`config.mk`:
```
export PLATFORM = ihp-sg13g2
export DESIGN_NAME = mux_rr_arbiter
export DESIGN_NICKNAME = d
export VERILOG_FILES = /design/src/rtl/mux_rr_arbiter.sv
export SDC_FILE = /design/constraint.sdc
export NUM_CORES = 1
export LEC_CHECK = 0
export ABC_AREA = 1
export BUFFER_PORTS_ARGS = -buffer_cell sg13g2_buf_4
export CAP_MARGIN = 10
export CELL_PAD_IN_SITES_DETAIL_PLACEMENT = 0
export CELL_PAD_IN_SITES_GLOBAL_PLACEMENT = 1
export CORE_UTILIZATION = 41
export CTS_CLUSTER_SIZE = 4
export DETAILED_ROUTE_END_ITERATION = 10
export PLACE_DENSITY = 0.86
export SLEW_MARGIN = 20
export SYNTH_ARGS = -nofsm -noshare
export SYNTH_HDL_FRONTEND = slang
export SYNTH_SLANG_ARGS = --single-unit
```
`constraint.sdc`:
```
create_clock -name clk -period 2.3 [get_ports clk]
set_input_delay 0.115 -clock clk [delete_from_list [all_inputs] [get_ports clk]]
set_output_delay 0.115 -clock clk [all_outputs]
set_load 0.02 [all_outputs]
```
`src/rtl/mux_rr_arbiter.sv`:
```
// Two-input round-robin arbiter with burst limit feeding a registered
// output stage; one transfer per cycle when downstream is ready.
module mux_rr_arbiter #(
  parameter int WIDTH = 8,
  parameter int BURST = 4
) (
  input  logic             clk,
  input  logic             rst_n,
  input  logic             a_valid,
  input  logic [WIDTH-1:0] a_data,
  output logic             a_ready,
  input  logic             b_valid,
  input  logic [WIDTH-1:0] b_data,
  output logic             b_ready,
  output logic             y_valid,
  output logic [WIDTH-1:0] y_data,
  output logic             y_sel,
  input  logic             y_ready
);

  typedef enum logic [1:0] {
    IDLE,
    SERVE_A,
    SERVE_B
  } state_t;

  localparam int CW = $clog2(BURST + 1);
  localparam logic [CW-1:0] CMAX = CW'(BURST);
  localparam logic [CW-1:0] ONE = CW'(1);

  state_t           state_q, state_d;
  logic [CW-1:0]    cnt_q, cnt_d;
  logic             last_a_q, last_a_d;
  logic             y_valid_q, y_valid_d;
  logic [WIDTH-1:0] y_data_q, y_data_d;
  logic             y_sel_q, y_sel_d;

  logic gnt_a, gnt_b;
  logic below;
  logic load_en;
  logic xfer_a, xfer_b;

  assign below   = cnt_q < CMAX;
  assign load_en = !y_valid_q || y_ready;

  always_comb begin
    gnt_a = 1'b0;
    gnt_b = 1'b0;
    unique case (state_q)
      IDLE: begin
        if (a_valid && b_valid) begin
          gnt_a = !last_a_q;
          gnt_b = last_a_q;
        end else begin
          gnt_a = a_valid;
          gnt_b = b_valid;
        end
      end
      SERVE_A: begin
        if (a_valid && (below || !b_valid)) gnt_a = 1'b1;
        else gnt_b = b_valid;
      end
      SERVE_B: begin
        if (b_valid && (below || !a_valid)) gnt_b = 1'b1;
        else gnt_a = a_valid;
      end
      default: ;
    endcase
  end

  // Ready is gated by rst_n so nothing handshakes while reset is held.
  assign xfer_a  = rst_n && load_en && gnt_a;
  assign xfer_b  = rst_n && load_en && gnt_b;
  assign a_ready = xfer_a;
  assign b_ready = xfer_b;

  always_comb begin
    state_d   = state_q;
    cnt_d     = cnt_q;
    last_a_d  = last_a_q;
    y_valid_d = y_valid_q;
    y_data_d  = y_data_q;
    y_sel_d   = y_sel_q;
    if (load_en) begin
      y_valid_d = xfer_a || xfer_b;
      if (xfer_a) begin
        y_data_d = a_data;
        y_sel_d  = 1'b1;
        if (state_q == SERVE_A) begin
          cnt_d = below ? cnt_q + ONE : ONE;
        end else begin
          state_d  = SERVE_A;
          cnt_d    = ONE;
          last_a_d = 1'b1;
        end
      end else if (xfer_b) begin
        y_data_d = b_data;
        y_sel_d  = 1'b0;
        if (state_q == SERVE_B) begin
          cnt_d = below ? cnt_q + ONE : ONE;
        end else begin
          state_d  = SERVE_B;
          cnt_d    = ONE;
          last_a_d = 1'b0;
        end
      end else begin
        state_d = IDLE;
        cnt_d   = '0;
      end
    end
  end

  always_ff @(posedge clk or negedge rst_n) begin
    if (!rst_n) begin
      state_q   <= IDLE;
      cnt_q     <= '0;
      last_a_q  <= 1'b0;
      y_valid_q <= 1'b0;
      y_data_q  <= '0;
      y_sel_q   <= 1'b0;
    end else begin
      state_q   <= state_d;
      cnt_q     <= cnt_d;
      last_a_q  <= last_a_d;
      y_valid_q <= y_valid_d;
      y_data_q  <= y_data_d;
      y_sel_q   <= y_sel_d;
    end
  end

  assign y_valid = y_valid_q;
  assign y_data  = y_data_q;
  assign y_sel   = y_sel_q;

endmodule
```
After elaboration in Yosys (flattened, before gate mapping)
Cells that the tools add are included.
Widths: inputs -> output; s select.
- bits in registers: 16
- bits in latches: 0
- memory bits (writable): 0
- bits in read-only memories: 0
- word-level logic and storage cells: 57
- memories: 0
- $add $sub $neg: 1
- multiply operators: 0
- div/mod/pow operators: 0
- $lt $le $gt $ge: 1
- eq/ne operators: 5
- shift operators: 0
- mux-type cells: 25
- bitwise logic cells: 0
- reductions and logical operators: 19
- operator list (cell ; number):
    $mux 8 ; 2
    $mux 3 ; 5
    $mux 1 ; 12
    $mux 2 ; 4
    $logic_and 1x1->1 ; 6
    $pmux 1 s3 ; 2
    $logic_not 1->1 ; 4
    $logic_or 1x1->1 ; 4
    $ne 2x2->1 const B ; 2
    $reduce_and 4->1 ; 1
    $add 3x1->3 const B ; 1
    $lt 3x3->1 const B ; 1
    $ne 3x3->1 const B ; 1
    $reduce_and 3->1 ; 1
    $eq 2x1->1 const B ; 1
    $eq 2x2->1 const B ; 1
    $logic_not 2->1 ; 1
    $reduce_and 2->1 ; 1
    $reduce_bool 2->1 ; 1

Longest topological paths before layout
Gate-level depths: netlist of run 1.
- depth in word-level cells: 8
- mapped depth: 11
- depth with buffers taken out: 11

Worst setup path after synthesis of run 1
No wires, ideal clock.
- path type: reg2reg
- from: register y_valid_q, in the netlist y_valid
- to: register y_data_q[0], in the netlist y_data[0]
- setup time: 0.128 ns
- arrival: 0.817 ns
- data required time: 2.172 ns
- slack: 1.356 ns
- cell stages (with the launch flop): 9
- buffers on the path: 1
- cells stage by stage: dfrbpq_1 -> nor2b_2 -> nor3_2 -> o21ai_1 -> buf_4 -> nand2_2 -> inv_4 -> nand2_1 -> o21ai_1
- cells in the longest elaborated chain, start to end: 6
- elaborated cells between the ends (all ways): 8
- those cells by class: mux: 1; reduce/logical: 7
- ends and longest elaborated chain (element ; RTL line ; source):
    from (decl) ; 34 ; logic y_valid_q, y_valid_d;
    from (signal assigned) ; 125 ; y_valid_q <= y_valid_d;
    $logic_not 1->1 (*) ; 44 ; assign load_en = !y_valid_q || y_ready;
    $logic_or 1x1->1 (*) ; 44 ;
    $logic_and 1x1->1 ; 72, 73 ;
    $logic_and 1x1->1, on equally long branches ; 72, 73 ;
    $reduce_bool 2->1 (no source line) ; n/a ;
    $reduce_and 2->1 (no source line) ; n/a ;
    to (signal assigned) ; 126 ; y_data_q <= y_data_d;
    to (decl) ; 35 ; logic [WIDTH-1:0] y_data_q, y_data_d;
Every way passes the cells marked *; elsewhere a longest branch is shown, timed or not.
A chain may end at the register's enable or synchronous reset.

Worst setup path in the final report of run 1
- from: register cnt_q[2]
- to: output port a_ready
- cells in the longest elaborated chain, start to end: 6
- elaborated cells between the ends (all ways): 9
- those cells by class: order compare: 1; mux: 3; reduce/logical: 5
- ends and longest elaborated chain (element ; RTL line ; source):
    from (decl) ; 32 ; logic [CW-1:0] cnt_q, cnt_d;
    from (signal assigned) ; 123 ; cnt_q <= cnt_d;
    $lt 3x3->1 (*) ; 43 ; assign below = cnt_q < CMAX;
    $logic_or 1x1->1, on equally long branches ; 64, 60 ;
    $logic_and 1x1->1, on equally long branches ; 64, 60 ;
    $mux 1, on equally long branches ; 64, 60 ;
    $pmux 1 s3 (*) ; 49 ; unique case (state_q)
    $logic_and 1x1->1 (*) ; 72 ; assign xfer_a = rst_n && load_en && gnt_a;
    to (decl) ; 11 ; output logic a_ready,
Marked as above.

==> results of run 1 <==
-- worst max path at each step --
stage	startpoint	endpoint	slack [ns]
2_1_floorplan	y_valid$_DFFE_PN0P_	y_data[0]$_DFFE_PN0P_	1.36
3_3_place_gp	cnt_q[2]$_DFFE_PN0P_	state_q[0]$_DFFE_PN0P_	1.11
4_1_cts	cnt_q[2]$_DFFE_PN0P_	a_ready	0.99
3_5_place_dp	cnt_q[2]$_DFFE_PN0P_	cnt_q[2]$_DFFE_PN0P_	1.07
6_report	cnt_q[2]$_DFFE_PN0P_	a_ready	1.01
5_1_grt	state_q[1]$_DFFE_PN0P_	b_ready	0.84
-- power groups by stage --
stage | sequential, mW | clock (mW) | combinational [mW]
detailed placement | 0.595 | 0 | 0.418
floorplan | 0.630 | 0 | 0.196
CTS | 0.589 | 0.107 | 0.420
global route | 0.601 | 0.120 | 0.455
global placement | 0.591 | 0 | 0.418
finish | 0.587 | 0.103 | 0.415
-- layout by cell type, fill, tap and decap left out, types with 2 or more instances in the layout --
cell | netlist | routed
sg13g2_nor2_2 | 2 | 2
sg13g2_nand3_1 | 6 | 6
sg13g2_o21ai_1 | 10 | 10
sg13g2_nand2_2 | 6 | 6
sg13g2_buf_1 | 0 | 6
sg13g2_nor2_1 | 14 | 14
sg13g2_inv_1 | 11 | 11
sg13g2_inv_4 | 2 | 2
sg13g2_buf_2 | 0 | 5
sg13g2_a21oi_1 | 10 | 10
sg13g2_buf_4 | 1 | 32
sg13g2_nor2b_2 | 2 | 2
sg13g2_nand2_1 | 29 | 29
sg13g2_dfrbpq_1 | 16 | 16
-- cell type report --
class,count,area [µm²],area share
clock buffer,5,45.4,0.0208
inverter,14,88.9,0.0408
multi-input combinational,87,755,0.346
sequential,16,784,0.359
timing repair buffer,38,508,0.233
-- layer usage --
layer | track usage | routed length [µm]
Metal5 | 0 | 0
Metal4 | 0 | 36
Metal3 | 0.0847 | 1440
Metal2 | 0.140 | 2000
-- metrics by stage --
stage / worst slack (ns) / utilization / total power, mW
floorplan: 1.36 / - / 0.827
global placement: 1.11 / 0.557 / 1.01
CTS: 0.994 / 0.569 / 1.12
detailed placement: 1.07 / 0.557 / 1.01
global route: 0.840 / 0.569 / 1.18
finish: 1.01 / 0.569 / 1.10
-- cells in the mapped netlist --
cell | count | area (µm²)
sg13g2_inv_1 | 11 | 59.9
sg13g2_dfrbpq_1 | 16 | 784
sg13g2_o21ai_1 | 10 | 90.7
sg13g2_a21oi_1 | 10 | 90.7
sg13g2_nor2b_1 | 1 | 9.07
sg13g2_nor2b_2 | 2 | 25.4
sg13g2_inv_2 | 1 | 7.26
sg13g2_xor2_1 | 1 | 14.5
sg13g2_nand2_1 | 29 | 210
sg13g2_nor2_2 | 2 | 21.8
sg13g2_buf_4 | 1 | 14.5
sg13g2_nand3_1 | 6 | 54.4
sg13g2_nand4_1 | 1 | 10.9
sg13g2_nor3_1 | 1 | 9.07
sg13g2_nor3_2 | 1 | 16.3
sg13g2_nor2_1 | 14 | 102
sg13g2_a21o_1 | 1 | 12.7
sg13g2_nand2_2 | 6 | 65.3
sg13g2_buf_8 | 1 | 23.6
sg13g2_nand2b_1 | 1 | 9.07
sg13g2_inv_4 | 2 | 21.8
sg13g2_and3_1 | 1 | 12.7
-- cells by family (layout without fill, tap and decap cells) --
family / Yosys count / count (layout) / synth area share
AOI/OAI and AO/OA: 21 / 21 / 0.117
xor gates and xnor gates: 1 / 1 / 0.00871
and+or+nand+nor: 65 / 65 / 0.328
buffers and inverters: 16 / 57 / 0.0763
DFF: 16 / 16 / 0.471
-- state kept, by name, summed over array words and instances, names as in the netlist --
name,count
y_data,8
y_sel,1
cnt_q,3
state_q,2
last_a_q,1
y_valid,1
-- critical path, stage by stage, from the launching register on --
cell and delay (ns):
sg13g2_dfrbpq_1 0.25, sg13g2_nand2_1 0.09, sg13g2_a21oi_1 0.11, sg13g2_nor2_1 0.08, sg13g2_nor2b_2 0.13, sg13g2_buf_1 0.18, sg13g2_buf_4 0.15
==> results by stage, run 1 <==
Synthesis:
- The post-synthesis register bit count is 16.
- The cell count after synthesis is 119.
- For this run, the number of Yosys warnings is 1.
- The number of nets handed over by synthesis was 140.
- The mapped cell area is ~0.0017 mm².
- The fraction of the yosys area taken by sequential cells is 0.471.
- The number of distinct library cell variants in the gate-level netlist after synthesis is 22.
- Averaged over all synthesized cells, the footprint is 14.0 µm².

Hold path:
- The tightest min-delay check is of the input pin to async pin type.

Route:
- After detailed routing, the total wire length is roughly 3.5 mm.
- Using the TritonRoute via totals, the vias-per-cell ratio works out to around 5.4.
- The detailed-route wire length per cell is 21.7 µm.
- The number of detailed-routing iterations run before antenna repair is 6.
- In this run, the number of DRC markers left after iteration 0 of detailed routing was 37.
- Once detail routing completed, the nets flagged for antenna violations numbered 0.
- After detailed routing, the number of remaining DRC violations is 0.
- The routed layout has about 860 vias.

Power:
- The sequential fraction of design power is 0.531.
- The worst ir drop on vdd is 7900 µV.
- Of the total power, combinational logic draws 0.376.
- The switching component of the power is around 0.34 mW.
- The internal power is 0.769 mW.
- The share of total power dissipated in the clock network is 0.093.
- In this run the power density over the cells is 506 mW/mm².
- The leakage component of the power is between 100 and 150 nW.
- Of the total power, the share spent switching nets is 0.304.

Finish:
- The area added between synthesis and finish is 30.9%.
- Once layout is done, the placed cells without fillers occupy around 0.0022 mm².
- The total of fill cells in the finished design is 223.
- The total inserted antenna cells is 0.
- In the final design database the tool counted approximately 180 nets.
- The fraction of layout cells with a size suffix above 1 is 0.319.
- The final non-filler cell total is 160.

Placed design:
- Once placement finished, the instance area stood at about 0.0021 mm².
- After detailed placement, the design holds a cell count of between 150 and 200.
- The sum of net half-perimeters after detailed placement is 2.86 mm.
- The global placement routability congestion is 0.518.
- The count of input and output buffers is 32.

GRT:
- The first global-routing pass estimated 5.58 mm of wire.
- The pin count of the biggest net entering global routing is 9.
- The number of antenna violations at the first check in global routing is 0.
- The remaining global-route overflow is 0.
- The via count of the first global-routing pass came to 929.
- In the global route stage, overall resource usage came out at 0.0544.

Clocking:
- The number of buffers inserted to repair setup after CTS is 0.
- TritonCTS built the clock tree.
- The number of buffers added by the clock tree synthesis step is 5.
- The sink count of the clock tree is 16.
- The clock-pin slew on the worst setup and hold paths is about 0.05 ns.
- After clock tree synthesis, the repair step resized 0 gates.
- The later pin in the worst-skew pair is clocked with a latency of 0.18 ns.
- In this run the number of H-tree levels came out at 2.
- The master cell of the clock root buffer is sg13g2_buf_2.
- After clock tree synthesis, the flow added hold-fix buffers numbering 0.
- The clock tree buffer depth is 2.

STA:
- For the final database, setup skew stands at about 0.0045 ns.
- Summed over all failing endpoints, the final setup total negative slack is 0 ns.
- The worst path in the final design needs a cycle of between 1 and 1.5 ns, including I/O delays and setup.
- The hold violation total from the final report came to 0.
- Setup violations remaining at the end of the flow were counted as 0.
- The final number of max-transition violations came to 0.
- The transition time at the pin with the least slew margin is between 0.2 and 0.25 ns.
- Across all hold checks on the routed design, the worst slack comes to 0.129 ns.
- The final period utilization is 0.560.
- Setup repair after global routing left no endpoint under its margin.
- The number of max-fanout violations in the final report came to 0.
- Derived from the worst setup path, the maximum achievable clock frequency is slightly below 800 MHz.
- In this run the tightest slew margin relative to its limit is 0.909.

Run status:
- The run finished with clean final reports.

Run:
- The max-cap check violation count is 0.

Critical path:
- The startpoint identified for the worst register-to-register timing path is cnt_q[2]$_DFFE_PN0P_.
- Of all nets on the critical path, the largest fanout is 7.
- The element type at the critical path start is a flop.
- Setup slack on the worst reg-to-reg path comes out at about 1.0 ns.
- The critical register-to-register path endpoint is cnt_q[2]$_DFFE_PN0P_.
- At the worst endpoint, the arrival time is ~1.2 ns.
- The critical path is of the flop to primary output type.
- The logic depth of the worst register-to-register path is 9.
- The kind of end point of the critical path is a primary output.
- The endpoint required time on the critical path is roughly 2.2 ns.

Die:
- Across the placement rows, the number of tap cells is 0.
- The count of standard-cell rows is 16.
- The core region is about 0.0038 mm².
- The initial utilization of the core area, before any placement, comes to 0.435.
- The die outline height is about 100 µm.
- The die covers 0.00975 mm².
- The die width is 98.7 µm.
- The top-level I/O count is 33.
(Power assumes the default switching activity.)
==> run 2: changes to the inputs <==
--- a/config.mk
+++ b/config.mk
@@ -10,10 +10,10 @@
 export CAP_MARGIN = 10
 export CELL_PAD_IN_SITES_DETAIL_PLACEMENT = 0
 export CELL_PAD_IN_SITES_GLOBAL_PLACEMENT = 1
-export CORE_UTILIZATION = 41
+export CORE_UTILIZATION = 34
 export CTS_CLUSTER_SIZE = 4
 export DETAILED_ROUTE_END_ITERATION = 10
-export PLACE_DENSITY = 0.86
+export PLACE_DENSITY = 0.76
 export SLEW_MARGIN = 20
 export SYNTH_ARGS = -nofsm -noshare
 export SYNTH_HDL_FRONTEND = slang
==> constraint.sdc (replaced) <==
create_clock -name clk -period 1.1 [get_ports clk]
set_input_delay 0.055 -clock clk [delete_from_list [all_inputs] [get_ports clk]]
set_output_delay 0.055 -clock clk [all_outputs]
set_load 0.02 [all_outputs]
==> run 2 against run 1 <==
Final area up 10%. Clock-buffer cell count stayed put. Clock power rose to 3.0 times the previous value. Register-to-register slack got worse by 1.0 ns. Routed wire length grew 13%. Critical path type unchanged. Core utilization decreased by 6.1 points. Sequential share of layout area down 3.1 points. Critical path depth grew 3. Worst setup slack got worse by 1.0 ns. First-iteration DRC count rose by 84%. Global-route usage fell by 0.55 points. Clock skew about the same.
==> results by stage, run 2 (synthesis results as in run 1) <==
Run status:
- The flow ran to the end, and the final reports show no timing, DRC or antenna violations.

Finish:
- In the layout the commonest cells are sg13g2_buf_4 (36), sg13g2_nand2_1 (26), sg13g2_buf_1 (14).
- In the final layout, the share of cells above drive strength 1 is 0.393.
- The register with the most flip-flops in the layout has 8 of them.
- After the flow finishes, the layout carries non-filler instances totaling between 150 and 200.
- 0 antenna diodes ended up in the layout.
- After routing the design area is about 0.0024 mm².
- The count of nets after finishing is roughly 200.
- The area added between synthesis and finish is 44.6%.
- Registers take 791 µm².
- The total area of multi-input combinational cells is between 700 and 800 µm².
- The total of fill cells in the finished design is 288.
- The library cell used most frequently in the layout, excluding fill and tap cells, is sg13g2_buf_4.

GRT:
- After global routing, the most crowded layer is Metal2.
- For this run, global-route usage on Metal2 was measured as 0.129.
- For this run the aggregate overflow at the end of global routing stands at 0.
- The pin count of the biggest net entering global routing is 9.
- The global-route usage over all layers is 0.0489.
- The number of antenna violations at the first check in global routing is 0.
- The Metal4 routing resource usage after global routing is 0.
- The via count of the first global-routing pass is 946.
- The global-route Metal3 utilization is 0.0735.
- The global-route wire length before repair is around 5.7 mm.

Route:
- In the detailed route, the total length drawn on Metal4 is ~78 µm.
- The routed via count divided by cell count is about 5.4.
- After detailed routing, the average wire length per cell comes to between 20 and 25 µm.
- Summed over all layers, the routed wires come to between 3 and 4 mm.
- The first TritonRoute pass finished after 4 iterations.
- For this block, the initial DRC count from the detailed router was 68.
- The number of DRC violations after detailed routing is 0.
- The detailed router placed approximately 940 vias in this run.
- The sum of routed wire segments on Metal2 is between 2 and 2.5 mm.
- Once detail routing completed, the nets flagged for antenna violations numbered 0.
- The routed design uses between 1.5 and 2 mm of Metal3 wire.

Placed design:
- The placed cell area is 0.00218 mm².
- The count of input and output buffers is 32.
- Prior to clock tree synthesis, the placed netlist has a worst setup slack of ~0.022 ns.
- The sum of net half-perimeters after detailed placement is roughly 3.0 mm.
- After detailed placement, the design holds a cell count of 159.
- The global placement routability congestion is between 0.4 and 0.5.

Die:
- The initial utilization of the core area, before any placement, comes to 0.352.
- The die width is between 100 and 150 µm.
- The count of standard-cell rows is 18.
- The die outline height is 105 µm.
- The top-level I/O count is 33.
- The flow inserted 0 tap cells.
- The standard cell core area is ~0.0047 mm².
- The die area is 0.0110 mm².

Power:
- In this run the static leakage power is between 150 and 200 nW.
- The power density over cell area is 1070 mW/mm².
- The worst-case IR drop observed on VDD is a little over 10,000 µV.
- Power comes to about 2.6 mW.

Critical path:
- The worst-path cell with the longest stage delay is sg13g2_dfrbpq_2.
- The category of the most critical setup path is flop to primary output.
- The combined buffer and inverter count along the critical path is 4.
- The endpoint required time on the critical path is 1.04 ns.
- The data arrival time of the worst path is between 1 and 1.5 ns.
- The element type at the critical path start is a flop.
- The cell occurring most often along the worst timing path is sg13g2_nand2_2.
- The kind of end point of the critical path is a primary output.
- The delay of the slowest critical-path stage is roughly 0.22 ns.
- Traced cell by cell, the critical path runs through nand2_2 > inv_1 > nor2_2 > nor2_1 > nand2_2 > nand2_2 > inv_4 > buf_8 > buf_4.
- Along the worst path, the maximum fanout reaches 7.
- Grouping stages by cell kind, the critical path spends the most delay in simple AND/OR/NAND/NOR gates.

STA:
- Across all setup checks in the final design, the least slack found is between 0.015 and 0.02 ns.
- The final number of max-transition violations is 0.
- The maximum clock skew at final layout is approximately 0.0049 ns.
- The relative slew slack is 0.920.
- Dividing the final minimum period by the clock period gives 0.984.
- The worst path in the final design needs a cycle of around 1.1 ns, including I/O delays and setup.
- Setup violations remaining at the end of the flow were counted as 0.
- The number of max-fanout violations in the final report was 0.
- The transition time at the pin with the least slew margin is 0.201 ns.
- The hold slack is slightly above 0.07 ns.
- The upper clock frequency limit is 924 MHz.
- The hold violation total from the final report was 0.

Clocking:
- The clock latency on the worst-skew pair is roughly 0.19 ns.
- The clock-pin slew on the worst setup and hold paths is ~0.04 ns.
- The H-tree was split into 2 levels.
- The clock net in this run drives a total of 16 sinks.
- Clock tree synthesis selected as its root buffer the cell sg13g2_buf_4.
- The number of buffers added by the clock tree synthesis step is 5.
- The TritonCTS clock tree is done.
- The clock passes through at most 2 buffers.
- The post-cts hold buffer count is 0.

Hold path:
- The path class of the tightest hold or removal check is input pin to async pin.

Run:
- Across the run, the number of max-cap violations was 0.
run 2: changes by cell type in the layout (fill, tap and decap cells not counted), sizes merged:
cell	before	now
buf	43	56
run 2: path summary, 6_finish.rpt:
path / startpoint / to / slack (ns) / cells after the start
worst max register to register: cnt_q[2]$_DFFE_PN0P_ / y_data[2]$_DFFE_PN0P_ / 0.02 / 11
min in group clk: a_data[0] / y_data[0]$_DFFE_PN0P_ / 0.08 / 3
worst min-delay path: rst_n / cnt_q[1]$_DFFE_PN0P_ / 0.07 / 1
worst max-delay path: cnt_q[2]$_DFFE_PN0P_ / b_ready / 0.02 / 9
worst min register to register: y_data[7]$_DFFE_PN0P_ / y_data[7]$_DFFE_PN0P_ / 0.29 / 2
max in group asynchronous: rst_n / state_q[1]$_DFFE_PN0P_ / 0.52 / 3
run 2: cell type report:
class | instances | area share
Timing Repair Buffer | 51 | 0.276
Sequential cell | 16 | 0.329
Inverter | 14 | 0.0384
Multi-Input combinational cell | 87 | 0.327
Clock buffer | 5 | 0.0301
run 2: stage by stage:
| stage | util | TNS (ns) |
|---|---|---|
| global placement | 0.461 | 0 |
| finish | 0.508 | 0 |
| detailed placement | 0.461 | 0 |
| CTS | 0.481 | 0 |
| floorplan | - | 0 |
| global route | 0.508 | -0.151 |
run 2: routing by layer:
layer   vias to the layer above  part of all wire
Metal4                        0             0.020
Metal2                      423              0.59
Metal1                      503                 -
Metal5                        -                 0
Metal3                       15              0.39
run 2: report_power, final:
part,internal [mW],switching (mW)
sequential,1.13,0.109
clock,0.166,0.141
combinational,0.494,0.526
run 2: what timing repair did:
item                       CTS  global route
resized for setup            6            13
setup buffers                0             9
setup endpoints to repair    3            15
pin swaps                    0             2
==> run 3: changes to the inputs <==
--- a/config.mk
+++ b/config.mk
@@ -11,6 +11,7 @@
 export CELL_PAD_IN_SITES_DETAIL_PLACEMENT = 0
 export CELL_PAD_IN_SITES_GLOBAL_PLACEMENT = 1
 export CORE_UTILIZATION = 34
+export CTS_BUF_LIST = sg13g2_buf_8 sg13g2_buf_16
 export CTS_CLUSTER_SIZE = 4
 export DETAILED_ROUTE_END_ITERATION = 10
 export PLACE_DENSITY = 0.76
==> run 3 against run 2 <==
Clock power grew 62%. Clock-buffer cell count is the same. Total power rose by 3.9%. Register-to-register slack better by 0.06 ns. Hold slack gained 0.048 ns. Flip-flop and latch count is the same. Routed wire length fell by 7.1%. Sequential power hardly changed. Critical path depth stayed put. Final cell count shrank 5.2%. Combinational power decreased by 8%.
==> results by stage, run 3 (synthesis results as in run 1) <==
Route:
- The sum of Metal3 wire segment lengths after detailed routing is 1.43 mm.
- The highest layer touched by signal routing is Metal4.
- The number of violations reported at the end of detailed-routing iteration 0 is 65.
- The routed design uses 22 µm of Metal4 wire.
- The routed design has 3.63 mm of wire.
- In the final routing, the length of wire on Metal2 measures around 2.2 mm.
- Using the TritonRoute via totals, the vias-per-cell ratio works out to 5.30.
- The total number of vias is around 870.
- The number of detailed-routing iterations run before antenna repair is 3.
- The number of nets still failing antenna checks after routing is 0.
- The number of DRC violations after detailed routing is 0.
- After detailed routing, the average wire length per cell comes to around 22 µm.

Critical path:
- STA puts the critical path data required time at about 1.1 ns.
- The launch point of the worst reg-to-reg path is cnt_q[2]$_DFFE_PN0P_.
- Data on the critical path arrives at its endpoint at a little over 1 ns.
- The element type at the critical path start is a flop.
- The maximum fanout along the worst path is 7.
- The worst-path cell with the longest stage delay is sg13g2_dfrbpq_2.
- The number of buffers and inverters on the critical path is 2.
- The critical path crosses 9 cells after its start point.
- The signal on the critical path passes through nand2_2 > nand2_1 > nand2_1 > o21ai_1 > nand2_2 > inv_4 > buf_2 > nand2_1 > o21ai_1.
- The cell occurring most often along the worst timing path is sg13g2_nand2_1.
- The worst register-to-register path has a setup slack of between 0.07 and 0.08 ns.
- The critical register-to-register path endpoint is y_data[2]$_DFFE_PN0P_.
- STA classifies the critical path endpoint as a flop.
- In this design, the largest share of critical-path delay is due to simple AND/OR/NAND/NOR gates.
- The delay of the slowest critical-path stage is 0.21 ns.
- The worst setup path is of the flop to flop kind.
- The logic depth of the worst register-to-register path is 9.

Die:
- The die area is approximately 0.011 mm².
- The die is 105 µm wide.
- The count of standard-cell rows is 18.
- The floorplan step set the die height to 105 µm.
- The region available for standard cell placement spans roughly 0.0047 mm².
- The effective utilization at floorplan is 0.352.
- 33 I/O pins were placed.
- Tap insertion was completed with 0 tapcells.

GRT:
- The global-route usage over all layers is 0.0486.
- The pin count of the biggest net entering global routing is 9.
- The via count of the first global-routing pass is roughly 940.
- The first global-routing pass estimated 5.72 mm of wire.
- Summed over all layers, the global routing overflow is 0.
- The number of antenna violations at the first check in global routing is 0.

STA:
- Setup repair after global routing could not meet its margin everywhere.
- For the pin with the worst max-slew slack, the measured transition is slightly above 0.2 ns.
- The maximum clock skew at final layout is about 0.0024 ns.
- The number of max-fanout violations in the final report is 0.
- The final number of setup-violating endpoints is 0.
- The worst pin sits at a relative slew slack of 0.919.
- The final number of max-transition violations is 0.
- The final period utilization is 0.931.
- Counting I/O delays and the setup requirement, the final critical path takes slightly above 1 ns.
- For this run, the top clock speed supported by timing is 977 MHz.
- The hold violation total from the final report was 0.
- After routing, the total negative slack on setup checks comes to 0 ns.

Placed design:
- The HPWL after detailed placement is just over 3 mm.
- The global placement routability congestion is slightly below 0.5.
- The count of input and output buffers is 32.

Finish:
- After filler insertion, the fill cell instance count of the layout stands at 291.
- The register with the most flip-flops in the layout has 8 of them.
- The sequential cells in the finished layout cover a total of between 700 and 800 µm².
- The library cells used most frequently in the layout, excluding fill and tap cells, are sg13g2_buf_4 (32), sg13g2_nand2_1 (28), sg13g2_nor2_1 (13), sg13g2_dfrbpq_1 (13), sg13g2_inv_1 (11).
- The repair_antennas step left the layout with diodes totalling 0.
- In the final layout, the share of cells above drive strength 1 is 0.366.
- Relative to the synthesized area, the layout overhead comes to 40.0%.
- The net count of the finished layout is 187.
- Summing all multi-input logic gate instances after layout gives ~760 µm².
- The library cell used most frequently in the layout, excluding fill and tap cells, is sg13g2_buf_4.
- Measured on the finished design, the core utilization comes to 0.492.

Clocking:
- The sink count of the clock tree is 16.
- The master cell of the clock root buffer is sg13g2_buf_8.
- After clock tree synthesis, the flow added hold-fix buffers numbering 0.
- The clock tree buffer depth is 2.
- The H-tree was split into 2 levels.
- After clock tree synthesis, the clock-pin slew on the worst setup and hold paths is about 0.03 ns.
- The number of buffers added by the clock tree synthesis step is 5.
- The clock latency on the worst-skew pair is 0.14 ns.
- TritonCTS built the clock tree.

Power:
- IR analysis of the VDD net gives a maximum drop of between 20,000 and 25,000 µV.
- In this run the power density over the cells is between 1000 and 1500 mW/mm².
- The leakage component of the power is 166 nW.

Hold path:
- The class of the tightest hold or removal check is input pin to async pin.

Run status:
- The run finished with clean final reports.

Run:
- Across the run, the number of max-cap violations was 0.
run 3: layer usage:
layer,track usage,up-vias
Metal5,0,-
Metal4,0,0
Metal3,0.0731,6
Metal2,0.128,383
Metal1,-,480
run 3: area by class of cell:
class,count,area share
clock buffers,5,0.0506
inverters,14,0.0381
multi-input cells,87,0.327
repair buffers,42,0.246
flip-flops and latches,16,0.339
run 3: power by group:
group	internal, mW	switching (mW)
clock network	0.334	0.165
registers	1.13	0.106
logic	0.442	0.492
total	1.91	0.763
run 3: per-stage QoR:
stage	hold WS [ns]	power, mW	cell area [µm²]	setup slack [ns]	instances
detailed placement	0.264	2.16	2180	0.0221	159
global route	0.119	2.82	2330	-0.00436	164
floorplan	0.152	1.73	1670	0.156	119
global placement	0.267	2.14	2180	0.0204	159
CTS	0.120	2.66	2300	0.00741	164
finish	0.120	2.67	2330	0.0761	164
run 3: worst max-delay path by stage:
stage / from / endpoint / slack [ns]
finish: cnt_q[2]$_DFFE_PN0P_ / y_data[2]$_DFFE_PN0P_ / 0.08
detailed placement: state_q[0]$_DFFE_PN0P_ / y_data[1]$_DFFE_PN0P_ / 0.02
floorplan: y_valid$_DFFE_PN0P_ / y_data[0]$_DFFE_PN0P_ / 0.16
CTS: cnt_q[2]$_DFFE_PN0P_ / y_data[0]$_DFFE_PN0P_ / 0.007
global route: cnt_q[2]$_DFFE_PN0P_ / y_data[2]$_DFFE_PN0P_ / -0.004
global placement: cnt_q[2]$_DFFE_PN0P_ / y_data[2]$_DFFE_PN0P_ / 0.02
run 3: timing repair:
| action | 4_1_cts | 5_1_grt |
|---|---|---|
| setup buffers | 0 | 0 |
| resized for setup | 1 | 9 |
| setup endpoints to repair | 1 | 17 |
